`src/rtl/mc16_prog_loader.sv`:
```
// mc16_prog_loader
//   Byte-wide program loader for the microcore16 core. Receives a framed
//   image (LEN, LEN x {HI, LO}, SUM) over an 8-bit strobed port, writes the
//   assembled big-endian words into instruction memory and holds the core in
//   reset until a frame completes with a matching XOR checksum.
//
// Ports
//   clk        system clock (shared with the core)
//   rst        asynchronous active-high reset
//   load_mode  asynchronous request to enter load mode
//   byte_in    data byte, stable while byte_strb is high
//   byte_strb  asynchronous byte strobe; rising edge captures byte_in
//   mem_we     one-cycle instruction-memory write pulse
//   mem_addr   write address (ADDR_W bits)
//   mem_wdata  write data {hi, lo}
//   core_hold  holds the core in reset while high
//   busy       frame in progress
//   done       sticky: last frame loaded with good checksum
//   err        sticky: last frame aborted or failed its checksum
//   byte_ack   toggles once per accepted byte
module mc16_prog_loader #(
  parameter int ADDR_W      = 8,
  parameter int SYNC_STAGES = 2
) (
  input  logic              clk,
  input  logic              rst,
  input  logic              load_mode,
  input  logic [7:0]        byte_in,
  input  logic              byte_strb,
  output logic              mem_we,
  output logic [ADDR_W-1:0] mem_addr,
  output logic [15:0]       mem_wdata,
  output logic              core_hold,
  output logic              busy,
  output logic              done,
  output logic              err,
  output logic              byte_ack
);

  typedef enum logic [2:0] {
    S_IDLE, S_GET_LEN, S_GET_HI, S_GET_LO, S_WRITE, S_GET_SUM, S_DONE, S_ERR
  } state_t;

  state_t                 state_q, state_d;
  logic [SYNC_STAGES-1:0] lm_sync_q, lm_sync_d;
  logic [SYNC_STAGES-1:0] strb_sync_q, strb_sync_d;
  logic                   lm_prev_q, lm_prev_d;
  logic                   strb_prev_q, strb_prev_d;
  logic [8:0]             count_q, count_d;
  logic [7:0]             hi_q, hi_d;
  logic [7:0]             xor_q, xor_d;
  logic                   mem_we_q, mem_we_d;
  logic [ADDR_W-1:0]      mem_addr_q, mem_addr_d;
  logic [15:0]            mem_wdata_q, mem_wdata_d;
  logic                   core_hold_q, core_hold_d;
  logic                   busy_q, busy_d;
  logic                   done_q, done_d;
  logic                   err_q, err_d;
  logic                   byte_ack_q, byte_ack_d;

  logic lm_s, strb_s, lm_rise, strb_rise;

  // LEN byte of 0 encodes 256 words; the image must fit the address space.
  function automatic logic len_ok(input logic [7:0] b);
    logic [31:0] words;
    words = (b == 8'd0) ? 32'd256 : {24'd0, b};
    return words <= (32'd1 << ADDR_W);
  endfunction

  assign lm_s      = lm_sync_q[SYNC_STAGES-1];
  assign strb_s    = strb_sync_q[SYNC_STAGES-1];
  assign lm_rise   = lm_s & ~lm_prev_q;
  assign strb_rise = strb_s & ~strb_prev_q;

  always_comb begin
    lm_sync_d   = {lm_sync_q[SYNC_STAGES-2:0], load_mode};
    strb_sync_d = {strb_sync_q[SYNC_STAGES-2:0], byte_strb};
    lm_prev_d   = lm_s;
    strb_prev_d = strb_s;
    state_d     = state_q;
    count_d     = count_q;
    hi_d        = hi_q;
    xor_d       = xor_q;
    mem_we_d    = 1'b0;
    mem_addr_d  = mem_addr_q;
    mem_wdata_d = mem_wdata_q;
    done_d      = done_q;
    err_d       = err_q;
    byte_ack_d  = byte_ack_q;

    case (state_q)
      S_IDLE: begin
        if (lm_rise) begin
          done_d     = 1'b0;
          err_d      = 1'b0;
          count_d    = '0;
          mem_addr_d = '0;
          xor_d      = '0;
          state_d    = S_GET_LEN;
        end
      end
      // In every GET_* state a falling load_mode beats a same-cycle strobe.
      S_GET_LEN: begin
        if (!lm_s) begin
          state_d = S_ERR;
          err_d   = 1'b1;
        end else if (strb_rise) begin
          byte_ack_d = ~byte_ack_q;
          if (len_ok(byte_in)) begin
            count_d = (byte_in == 8'd0) ? 9'd256 : {1'b0, byte_in};
            state_d = S_GET_HI;
          end else begin
            state_d = S_ERR;
            err_d   = 1'b1;
          end
        end
      end
      S_GET_HI: begin
        if (!lm_s) begin
          state_d = S_ERR;
          err_d   = 1'b1;
        end else if (strb_rise) begin
          byte_ack_d = ~byte_ack_q;
          hi_d       = byte_in;
          xor_d      = xor_q ^ byte_in;
          state_d    = S_GET_LO;
        end
      end
      S_GET_LO: begin
        if (!lm_s) begin
          state_d = S_ERR;
          err_d   = 1'b1;
        end else if (strb_rise) begin
          byte_ack_d  = ~byte_ack_q;
          xor_d       = xor_q ^ byte_in;
          mem_wdata_d = {hi_q, byte_in};
          mem_we_d    = 1'b1;
          state_d     = S_WRITE;
        end
      end
      // mem_we is high for exactly this state; the write itself cannot be
      // cancelled, but an abort still routes to ERR.
      S_WRITE: begin
        mem_addr_d = mem_addr_q + ADDR_W'(1);
        count_d    = count_q - 9'd1;
        if (!lm_s) begin
          state_d = S_ERR;
          err_d   = 1'b1;
        end else if (count_q == 9'd1) begin
          state_d = S_GET_SUM;
        end else begin
          state_d = S_GET_HI;
        end
      end
      S_GET_SUM: begin
        if (!lm_s) begin
          state_d = S_ERR;
          err_d   = 1'b1;
        end else if (strb_rise) begin
          byte_ack_d = ~byte_ack_q;
          if (byte_in == xor_q) begin
            state_d = S_DONE;
            done_d  = 1'b1;
          end else begin
            state_d = S_ERR;
            err_d   = 1'b1;
          end
        end
      end
      S_DONE, S_ERR: begin
        if (!lm_s) state_d = S_IDLE;
      end
      default: state_d = S_IDLE;
    endcase

    core_hold_d = lm_s | (state_d != S_IDLE);
    busy_d      = !(state_d inside {S_IDLE, S_DONE, S_ERR});
  end

  always_ff @(posedge clk or posedge rst) begin
    if (rst) begin
      state_q     <= S_IDLE;
      lm_sync_q   <= '0;
      strb_sync_q <= '0;
      lm_prev_q   <= 1'b0;
      strb_prev_q <= 1'b0;
      count_q     <= '0;
      hi_q        <= '0;
      xor_q       <= '0;
      mem_we_q    <= 1'b0;
      mem_addr_q  <= '0;
      mem_wdata_q <= '0;
      core_hold_q <= 1'b0;
      busy_q      <= 1'b0;
      done_q      <= 1'b0;
      err_q       <= 1'b0;
      byte_ack_q  <= 1'b0;
    end else begin
      state_q     <= state_d;
      lm_sync_q   <= lm_sync_d;
      strb_sync_q <= strb_sync_d;
      lm_prev_q   <= lm_prev_d;
      strb_prev_q <= strb_prev_d;
      count_q     <= count_d;
      hi_q        <= hi_d;
      xor_q       <= xor_d;
      mem_we_q    <= mem_we_d;
      mem_addr_q  <= mem_addr_d;
      mem_wdata_q <= mem_wdata_d;
      core_hold_q <= core_hold_d;
      busy_q      <= busy_d;
      done_q      <= done_d;
      err_q       <= err_d;
      byte_ack_q  <= byte_ack_d;
    end
  end

  assign mem_we    = mem_we_q;
  assign mem_addr  = mem_addr_q;
  assign mem_wdata = mem_wdata_q;
  assign core_hold = core_hold_q;
  assign busy      = busy_q;
  assign done      = done_q;
  assign err       = err_q;
  assign byte_ack  = byte_ack_q;

endmodule

```
`config.mk`:
```
export PLATFORM = asap7
export DESIGN_NAME = mc16_prog_loader
export DESIGN_NICKNAME = d
export VERILOG_FILES = /design/src/rtl/mc16_prog_loader.sv
export SDC_FILE = /design/constraint.sdc
export NUM_CORES = 1
export LEC_CHECK = 0
export BUFFER_PORTS_ARGS = -buffer_cell BUFx2_ASAP7_75t_R
export CAP_MARGIN = 20
export CORE_MARGIN = 1
export CORE_UTILIZATION = 53
export CORNER = BC
export DETAILED_ROUTE_END_ITERATION = 7
export GPL_TIMING_DRIVEN = 0
export HOLD_SLACK_MARGIN = 12.0
export PLACE_DENSITY_LB_ADDON = 0.3
export SKIP_CTS_REPAIR_TIMING = 1
export SLEW_MARGIN = 10
export SYNTH_ARGS = -nofsm -noshare
export SYNTH_HDL_FRONTEND = slang
export SYNTH_SLANG_ARGS = --single-unit
```
`constraint.sdc`:
```
# times in ps, capacitances in fF
create_clock -name clk -period 200 [get_ports clk]
set_clock_uncertainty 15 [all_clocks]
set_input_delay 20 -clock clk [delete_from_list [all_inputs] [get_ports clk]]
set_output_delay 20 -clock clk [all_outputs]
set_load 2 [all_outputs]
```
==> results of run 1 <==
==> layout make-up <==
cell class / instances / area share, %
plain buffers: 18 / 3.17
inverters: 51 / 3.52
flip-flops and latches: 64 / 36.6
repair buffers: 123 / 15.4
well taps: 70 / 3.08
multi-input cells: 198 / 31.8
clock buffers: 12 / 1.63
tie cells: 64 / 4.23
clock inverters: 4 / 0.506
==> power groups by stage <==
stage	Sequential (mW)	Clock (mW)	Combinational (mW)
after floorplan	0.872	0	0.899
after global placement	0.885	0	1.08
after detailed placement	0.886	0	1.09
after CTS	0.871	0.309	1.10
after global routing	0.888	0.326	1.33
final	0.877	0.308	1.28
==> registers in the layout, indices dropped and copies added, names as in the netlist, 2 cells and up <==
name and cells:
strb_sync_q 2, hi_q 8, mem_addr 8, xor_q 8
state_q 3, lm_sync_q 2, count_q 9, mem_wdata 16
==> cell families (layout without fill, tap and decap cells) <==
kind of cell	Yosys count	after routing
AOI/OAI and AO/OA	92	92
xor gates and xnor gates	10	10
buffers and inverters	70	208
DFF	64	64
other	1	64
and+or+nand+nor	95	96
==> metrics by stage <==
stage | std cells | instance area, um2
2_1_floorplan | 395 | 51.9
3_3_place_gp | 504 | 56.8
3_5_place_dp | 505 | 57.2
4_1_cts | 521 | 58.6
5_1_grt | 604 | 66.2
6_report | 604 | 66.2
==> cell usage in the layout, fill, tap and decap left out, drive strengths merged <==
cell type,n
OAI22,10
OA22,1
AO32,6
AND4,1
XNOR2,4
AND2,11
AO22,3
OA21,40
OR5,2
DFFASRHQN,64
AOI22,2
TIEHI,64
AND3,13
INV,55
NAND2,30
OR4,6
AND5,3
AO21,12
OR2,8
OA211,1
NOR2,6
OR3,16
AOI21,6
OAI21,9
AO221,2
BUF,153
XOR2,6
==> layer usage <==
metal / part of all wire [%] / vias up
M7: 0 / -
M6: 0 / 0
M5: 3.3 / 0
M4: 11 / 48
M3: 52 / 295
M2: 33 / 2025
M1: - / 1442
==> worst reg2reg max path: cells and delay by family (launching register included) <==
| family | cells | stage delay, ps |
|---|---|---|
| compound gates | 1 | 17 |
| buf+inv | 3 | 44 |
| flops | 1 | 49 |
| simple gates | 4 | 84 |
==> worst min-delay path by stage <==
| stage | depth (start not counted) | from | endpoint | slack, ps |
|---|---|---|---|---|
| after CTS | 1 | byte_strb | strb_sync_q[0] | -46 |
| after floorplan | 0 | load_mode | lm_sync_q[0] | -5 |
| final | 5 | byte_in[4] | hi_q[4] | 16 |
| after global routing | 5 | byte_in[4] | hi_q[4] | 13 |
| after global placement | 1 | byte_strb | strb_sync_q[0] | 6 |
| after detailed placement | 1 | byte_strb | strb_sync_q[0] | 6 |
==> out/metrics.yaml, run 1 <==
place.gp.congestion: 0.523
crit_buf_inv: 3
numPortBuffers: 39
wl_per_cell_um: 1.66
htree_levels: 3
yosys_most_used_dff: "DFFASRHQNx1"
synthArstFlopShare_pct: 100
start_util_pct: 54.1
die_area_um2: 135
outcome: "complete, but fails checks"
cts_tree: "built"
finalSetupTns_ps: -567
end_kind: "flip-flop"
pwr-share-comb_pct: 52.0
synth_comb_area_leader: "compound AO/OA/AOI/OAI gates"
core_area_um2: 90.3
clock.fmax_ghz: 4.55
power_frac_clock_pct: 12.5
synth_xor_area_share_pct: 3.28
use_m3_pct: 16.0
cp_cell_sequence: "INVx1, OR3x2, OR3x1, BUFx6f, OR2x6, BUFx12f, NAND2x1, OA21x2"
grt_max_degree: 40
p_int_mw: 1.53
yosysWarnings: 1
seq_power_share_pct: 35.5
cap_violations: 0
synth_compound_area_share_pct: 21.0
drive_above_1_share_pct: 44.9
peakVddDrop_uv: 10500
reg2reg_from: "strb_prev_q"
fillers: 414
crit_type: "flip-flop to flip-flop"
crit_family: "simple AND/OR/NAND/NOR gates"
dp_hpwl_um: 627
slew_viol_final: 0
r2r_slack_ps: -20
busiest_layer: "M2"
worstSetupStartpointType: "flip-flop"
r2r_end: "hi_q[3]"
seq_area_frac_synth_pct: 49.6
drtPass1Iterations: 4
crit_path_end: "hi_q[3]"
clk_latency_ps: 46
synth.top_cell.area_share_pct: 49.6
grt.overflow.total: 0
ys_types: 32
synthSimpleGateAreaFrac_pct: 17.7
dpl_worst_slack_ps: -34.7
clkSlewWorstSetupHoldPaths_ps: 26
synth.most_common_cell: "DFFASRHQNx1"
io_pins: 42
tightestPinTransition_ps: 86.4
die_x_um: 11.6
multi_input_area_um2: 21.1
p_sw_share_pct: 37.9
synthTopCellsByArea: "DFFASRHQNx1, OA21x2, NAND2x1"
syn_area_um2: 48.9
wl_m3_um: 517
vias: 3810
route.detailed.drc: 0
hold_ws_ps: 16.4
p_leak_nw: 36.5
final_util_pct: 73.3
finalSetupViolCount: 46
cp.depth: 8
drt_iter0_markers: 97
setup_slack_ps: -19.6
yosys-top-cells-count: "DFFASRHQNx1, INVx1, OA21x2"
min_period_over_period_pct: 110
slowest_delay_ps: 49
rsz0062_at_grt: "true"
cp_max_fo: 7
clock_sinks: 64
viasPerCell: 6.31
finalWirelength_um: 1000
seqCellArea_um2: 24.3
power_density_mw_per_mm2: 37300
synth_top_cell_by_area: "DFFASRHQNx1"
wl_m2_um: 335
finalNetCount: 541
insertedDiodeCount: 0
die_h_um: 11.6
switchingPower_uw: 936
grt_pass1_wl_um: 1420
finalCriticalPeriod_ps: 220
ff2ff_path_depth: 8
cts_buffer_depth: 2
grt.m4_usage_pct: 2.66
wl_m4_um: 115
synth_fa_ha_area_share_pct: 0
clock-root-buffer: "BUFx2"
holdCritPathClass: "input port to flip-flop"
rows: 35
grt_usage_pct: 8.08
yosys_register_bits: 64
syn_inst: 332
maxSlewHeadroom_pct: 73.0
power_mw: 2.47
hold_viol_final: 0
grt_pass1_vias: 3078
slowest_stage: "DFFASRHQNx1"
area_growth_pct: 35.5
synth_area_per_cell_um2: 0.147
required_ps: 219
arrival_ps: 239
postRouteAntennaNets: 0
cts_buffers: 9
grt_util_m2_pct: 18.0
critPathLaunch: "strb_prev_q"
violations: "negative setup slack"
Power figures use the tool's default switching activity.
==> inputs of run 2 (changes only) <==
Settings changed: BUFFER_PORTS_ARGS -buffer_cell BUFx2_ASAP7_75t_R to not set, CORE_UTILIZATION 53 to 57, DONT_BUFFER_PORTS set to 1.
==> run 2 against run 1 <==
Against the previous run:
- first-iteration DRC count is 5.2% higher
- the flow still finishes with violations (negative setup slack)
- sequential share of layout area is 0.39 points higher
- critical endpoint is now mem_addr[5]
- fmax is 4.7% lower
==> out/metrics.yaml, run 2 (synthesized netlist as in run 1, its figures left out) <==
outcome: "complete, but fails checks"
violations: "negative setup slack"
cts_tree: "built"
grt_pass1_wl_um: 1400  # -1.6%
route.detailed.drc: 0  # unchanged
cts_buffer_depth: 2  # unchanged
finalNetCount: 522  # -3.5%
grt_usage_pct: 8.65  # +0.56 points
finalCriticalPeriod_ps: 230  # +10.8 ps
crit_type: "flip-flop to flip-flop"
htree_levels: 3  # unchanged
holdCritPathClass: "input port to flip-flop"
worstSetupStartpointType: "flip-flop"
die_x_um: 11.3  # -3.0%
postRouteAntennaNets: 0  # unchanged
dpl_worst_slack_ps: -36.1  # -1.38 ps
power_mw: 2.42  # -2.0%
p_leak_nw: 37.6  # +3.0%
hold_viol_final: 0  # unchanged
place.gp.congestion: 0.539  # +3.1%
maxSlewHeadroom_pct: 73.0  # about the same
final_common_cell: "BUFx2"
slew_viol_final: 0  # unchanged
mostFrequentLayoutCells: "BUFx2, DFFASRHQNx1, TIEHIx1"
finalWirelength_um: 1090  # +9.0%
finalSetupViolCount: 37  # -20%
holdPathEnd: "done"
wl_per_cell_um: 1.88  # +13%
largest_reg_flops: 16  # unchanged
numPortBuffers: 0  # -100%
clock_sinks: 64  # unchanged
peakVddDrop_uv: 9580  # -8.8%
reg2reg_from: "lm_sync_q[1]"
rows: 34  # -2.9%
fillers: 410  # -0.97%
r2r_slack_ps: -30  # -11 ps
stdcell_count: 582  # -3.6%
drt_iter0_markers: 102  # +5.2%
power_density_mw_per_mm2: 36900  # -0.97%
cp_max_fo: 7  # unchanged
clock-root-buffer: "BUFx2"
area_growth_pct: 34.0
r2r_end: "mem_addr[5]"
clkSlewWorstSetupHoldPaths_ps: 23  # -2 ps
arrival_ps: 248  # +9 ps
grt_max_degree: 37  # -7.5%
clock.fmax_ghz: 4.34  # -4.7%
hold_path_depth: 5  # unchanged
min_period_over_period_pct: 115  # +5.4 points
insertedDiodeCount: 0  # unchanged
vias: 3851  # +1.1%
die_area_um2: 127  # -5.8%
grt_pass1_vias: 2963  # -3.7%
cts_buffers: 9  # unchanged
die_h_um: 11.3  # -3.0%
grt.overflow.total: 0  # unchanged
rsz0062_at_grt: "true"
setup_slack_ps: -30.4  # -10.8 ps
required_ps: 218  # -2 ps
min_from: "byte_in[3]"
tightestPinTransition_ps: 86.3  # -0.0964 ps
end_kind: "flip-flop"
core_area_um2: 84.8  # -6.2%
dp.cells: 464  # -8.1%
dp_hpwl_um: 630  # +0.51%
io_pins: 42  # unchanged
clk_latency_ps: 46  # about the same
hold_ws_ps: 14.9  # -1.51 ps
ff2ff_path_depth: 8  # unchanged
drtPass1Iterations: 6  # +2
viasPerCell: 6.62  # +4.9%
drive_above_1_share_pct: 44.2  # -0.78 points
start_util_pct: 57.7  # +3.5 points
cap_violations: 0  # unchanged
run 2: cell types whose count changed in the layout (fill, tap and decap cells not counted), moves of 2 or more:
cell	delta
INVx2	+3
INVx5	-2
BUFx6f	+5
INVx3	-2
BUFx3	+4
BUFx2	-27
NOR2x1	-2
NAND2x1	-5
NAND2x2	+5
run 2: area by class of cell:
type                            count  area, um2  share of cell area (%)
Clock buffer                       13       1.25                    1.91
Clock inverter                      2      0.160                   0.245
Tie cell                           64       2.80                    4.27
Tap cell                           68       1.98                    3.03
Timing Repair Buffer              105       9.36                    14.3
Multi-Input combinational cell    197       21.2                    32.4
Buffer                             18       2.20                    3.36
Sequential cell                    64       24.3                    37.0
Inverter                           51       2.29                    3.49
run 2: worst max path at each step:
| stage | startpoint | depth (start not counted) | to |
|---|---|---|---|
| 6_report | lm_sync_q[1] | 8 | mem_addr[5] |
| 5_1_grt | lm_sync_q[1] | 8 | mem_addr[5] |
| 4_1_cts | lm_sync_q[1] | 9 | hi_q[4] |
| 3_5_place_dp | lm_sync_q[1] | 9 | hi_q[4] |
| 3_3_place_gp | lm_sync_q[1] | 9 | hi_q[4] |
| 2_1_floorplan | lm_sync_q[1] | 9 | hi_q[3] |
run 2: per-layer routing:
| metal | vias to the layer above | wire (um) | global-route usage (%) |
|---|---|---|---|
| M7 | - | 0 | 0 |
| M6 | 0 | 0 | 0 |
| M5 | 0 | 34 | 2.71 |
| M4 | 47 | 131 | 2.74 |
| M3 | 317 | 590 | 17.7 |
| M2 | 2085 | 335 | 19.2 |
| M1 | 1402 | - | - |
run 2: power breakdown:
group          leakage [nW]  total, mW  internal (mW)  switching (mW)
combinational          29.3       1.23          0.639           0.587
sequential             7.28      0.882          0.718           0.164
clock                  1.01      0.310          0.139           0.171
run 2: worst max-delay path, cell delays in order, from the launching register on:
cell and delay (ps):
DFFASRHQNx1 45, BUFx6f 17, BUFx6f 12, OA21x2 17, OR4x1 25, BUFx3 18, OR4x1 31, XNOR2x2 22
AND2x2 14
run 2: through the flow:
stage | utilization, % | TNS (ps) | cell area (um2)
finish | 77.3 | -760 | 65.5
detailed placement | 64.0 | -727 | 54.3
global route | 77.3 | -976 | 65.5
CTS | 65.7 | -909 | 55.7
global placement | 63.6 | -664 | 53.9
floorplan | - | -295 | 51.9
==> inputs of run 3 (changes only) <==
--- a/config.mk
+++ b/config.mk
@@ -14,4 +14,4 @@
 export GPL_TIMING_DRIVEN = 0
-export HOLD_SLACK_MARGIN = 12.0
-export PLACE_DENSITY_LB_ADDON = 0.3
+export HOLD_SLACK_MARGIN = 8.0
+export PLACE_DENSITY = 0.78
 export SKIP_CTS_REPAIR_TIMING = 1
==> constraint.sdc (replaced) <==
# times in ps, capacitances in fF
create_clock -name clk -period 200 [get_ports clk]
set_clock_uncertainty 15 [all_clocks]
set_input_delay 30 -clock clk [delete_from_list [all_inputs] [get_ports clk]]
set_output_delay 30 -clock clk [all_outputs]
set_load 2 [all_outputs]
==> run 3 against run 2 <==
Against the previous run:
- cell area decreased by 4.3%
- the run ends with negative hold slack, negative setup slack unresolved
- largest power group unchanged
- setup slack improved by 5.1 ps
- clock power decreased by 3%
- wire length decreased by 11%
- first-iteration DRC count decreased by 11%
==> out/metrics.yaml, run 3 (synthesized netlist as in run 1, its figures left out) <==
tightestPinTransition_ps: 76.4  # -9.93 ps
place.gp.congestion: 0.537  # -0.26%
mostFrequentLayoutCells: "DFFASRHQNx1, TIEHIx1, BUFx2"
dp_hpwl_um: 624  # -1.0%
grt_util_m2_pct: 19.0  # -0.25 points
power_density_mw_per_mm2: 36900  # about the same
cap_violations: 0  # unchanged
holdCritPathClass: "input port to flip-flop"
use_m3_pct: 17.6  # -0.099 points
cts_buffers: 9  # unchanged
grt.overflow.total: 0  # unchanged
dpl_worst_slack_ps: -35.9  # +0.157 ps
rsz0062_at_grt: "true"
outcome: "complete, but fails checks"
die_h_um: 11.3  # unchanged
ff2ff_path_depth: 8  # unchanged
hold_viol_final: 4  # +4
clk_latency_ps: 47  # about the same
violations: "negative hold slack, negative setup slack"
hold_path_depth: 1  # -4
io_pins: 42  # unchanged
arrival_ps: 245  # -4 ps
r2r_slack_ps: -25  # +5 ps
viasPerCell: 6.50  # -1.8%
die_x_um: 11.3  # unchanged
end_kind: "flip-flop"
worstSetupStartpointType: "flip-flop"
holdPathEnd: "hi_q[3]"
min_from: "byte_in[3]"
clock.fmax_ghz: 4.44  # +2.3%
rows: 34  # unchanged
finalWirelength_um: 967  # -11%
peakVddDrop_uv: 9230  # -3.7%
drive_above_1_share_pct: 40.0  # -4.1 points
cts_buffer_depth: 2  # unchanged
placed_area_um2: 54.3  # unchanged
grt_pass1_wl_um: 1380  # -1.4%
multi_input_area_um2: 21.0  # -0.89%
p_leak_nw: 34.2  # -8.9%
required_ps: 219  # about the same
grt_pass1_vias: 2998  # +1.2%
vias: 3606  # -6.4%
largest_reg_flops: 16  # unchanged
drtPass1Iterations: 4  # -2
insertedDiodeCount: 0  # unchanged
setup_slack_ps: -25.3  # +5.10 ps
route.detailed.drc: 0  # unchanged
drt_iter0_markers: 91  # -11%
hold_ws_ps: -30.1  # -45.0 ps
finalSetupViolCount: 46  # +24%
slew_viol_final: 0  # unchanged
clkSlewWorstSetupHoldPaths_ps: 26  # +3 ps
area_growth_pct: 28.2
finalSetupTns_ps: -716  # +44.3 ps
htree_levels: 3  # unchanged
grt_usage_pct: 8.56  # -0.086 points
crit_type: "flip-flop to flip-flop"
clock_sinks: 64  # unchanged
numPortBuffers: 0  # unchanged
clock-root-buffer: "BUFx2"
grt_max_degree: 40  # +8.1%
cp_max_fo: 8  # +1
seqCellArea_um2: 24.3  # unchanged
die_area_um2: 127  # unchanged
busiest_layer: "M2"
fillers: 405  # -1.2%
finalNetCount: 494  # -5.4%
cts_tree: "built"
fin_area_um2: 62.7  # -4.3%
r2r_end: "mem_wdata[0]"
postRouteAntennaNets: 0  # unchanged
grt.m4_usage_pct: 2.29  # -0.45 points
finalCriticalPeriod_ps: 225  # -5.10 ps
min_period_over_period_pct: 113  # -2.5 points
reg2reg_from: "strb_prev_q"
maxSlewHeadroom_pct: 76.1  # +3.1 points
core_area_um2: 84.8  # unchanged
start_util_pct: 57.7  # unchanged
wl_per_cell_um: 1.74  # -7.1%
-- run 3: cell types whose count changed in the layout (fill, tap and decap cells not counted), sizes merged --
cell | before | now
INV | 53 | 57
BUF | 136 | 105
-- run 3: power breakdown --
group          switching (mW)  internal, mW
clock                   0.197         0.103
sequential              0.153         0.718
combinational           0.562         0.578
total                   0.912          1.40
-- run 3: stage by stage --
step / total power, mW / util, % / cells
floorplan: 1.77 / - / 395
global placement: 1.85 / 63.6 / 463
detailed placement: 1.87 / 64.0 / 464
CTS: 2.16 / 65.6 / 480
global route: 2.38 / 73.9 / 555
finish: 2.31 / 73.9 / 555
-- run 3: layer usage --
layer  share of wire (%)  routed length [um]
M6                     0                   0
M5                   3.8                  37
M4                    12                 116
M3                    51                 494
M7                     0                   0
M2                    33                 318
-- run 3: worst max path at each step --
stage / start / slack (ps) / end / depth (start not counted)
3_3_place_gp: lm_sync_q[1] / -34 / hi_q[4] / 9
6_report: strb_prev_q / -25 / mem_wdata[0] / 8
2_1_floorplan: lm_sync_q[1] / -27 / hi_q[3] / 9
3_5_place_dp: lm_sync_q[1] / -36 / hi_q[4] / 9
4_1_cts: lm_sync_q[1] / -42 / hi_q[3] / 9
5_1_grt: strb_prev_q / -28 / mem_wdata[0] / 8
-- run 3: cell type report --
class / count / share of cell area, %
tie: 64 / 4.47
buffer: 18 / 3.42
clock inverter: 6 / 0.837
multi-input combinational: 197 / 33.5
timing repair buffer: 77 / 10.9
inverter: 51 / 3.68
tap: 68 / 3.16
clock buffer: 10 / 1.33
sequential: 64 / 38.7
-- run 3: worst max-delay path: stages (launching register included) --
cell	delay [ps]
DFFASRHQNx1	50
INVx1	13
OR3x2	30
OR3x1	24
BUFx6f	15
BUFx6f	12
NOR2x2	16
BUFx6f	18
OA21x2	16
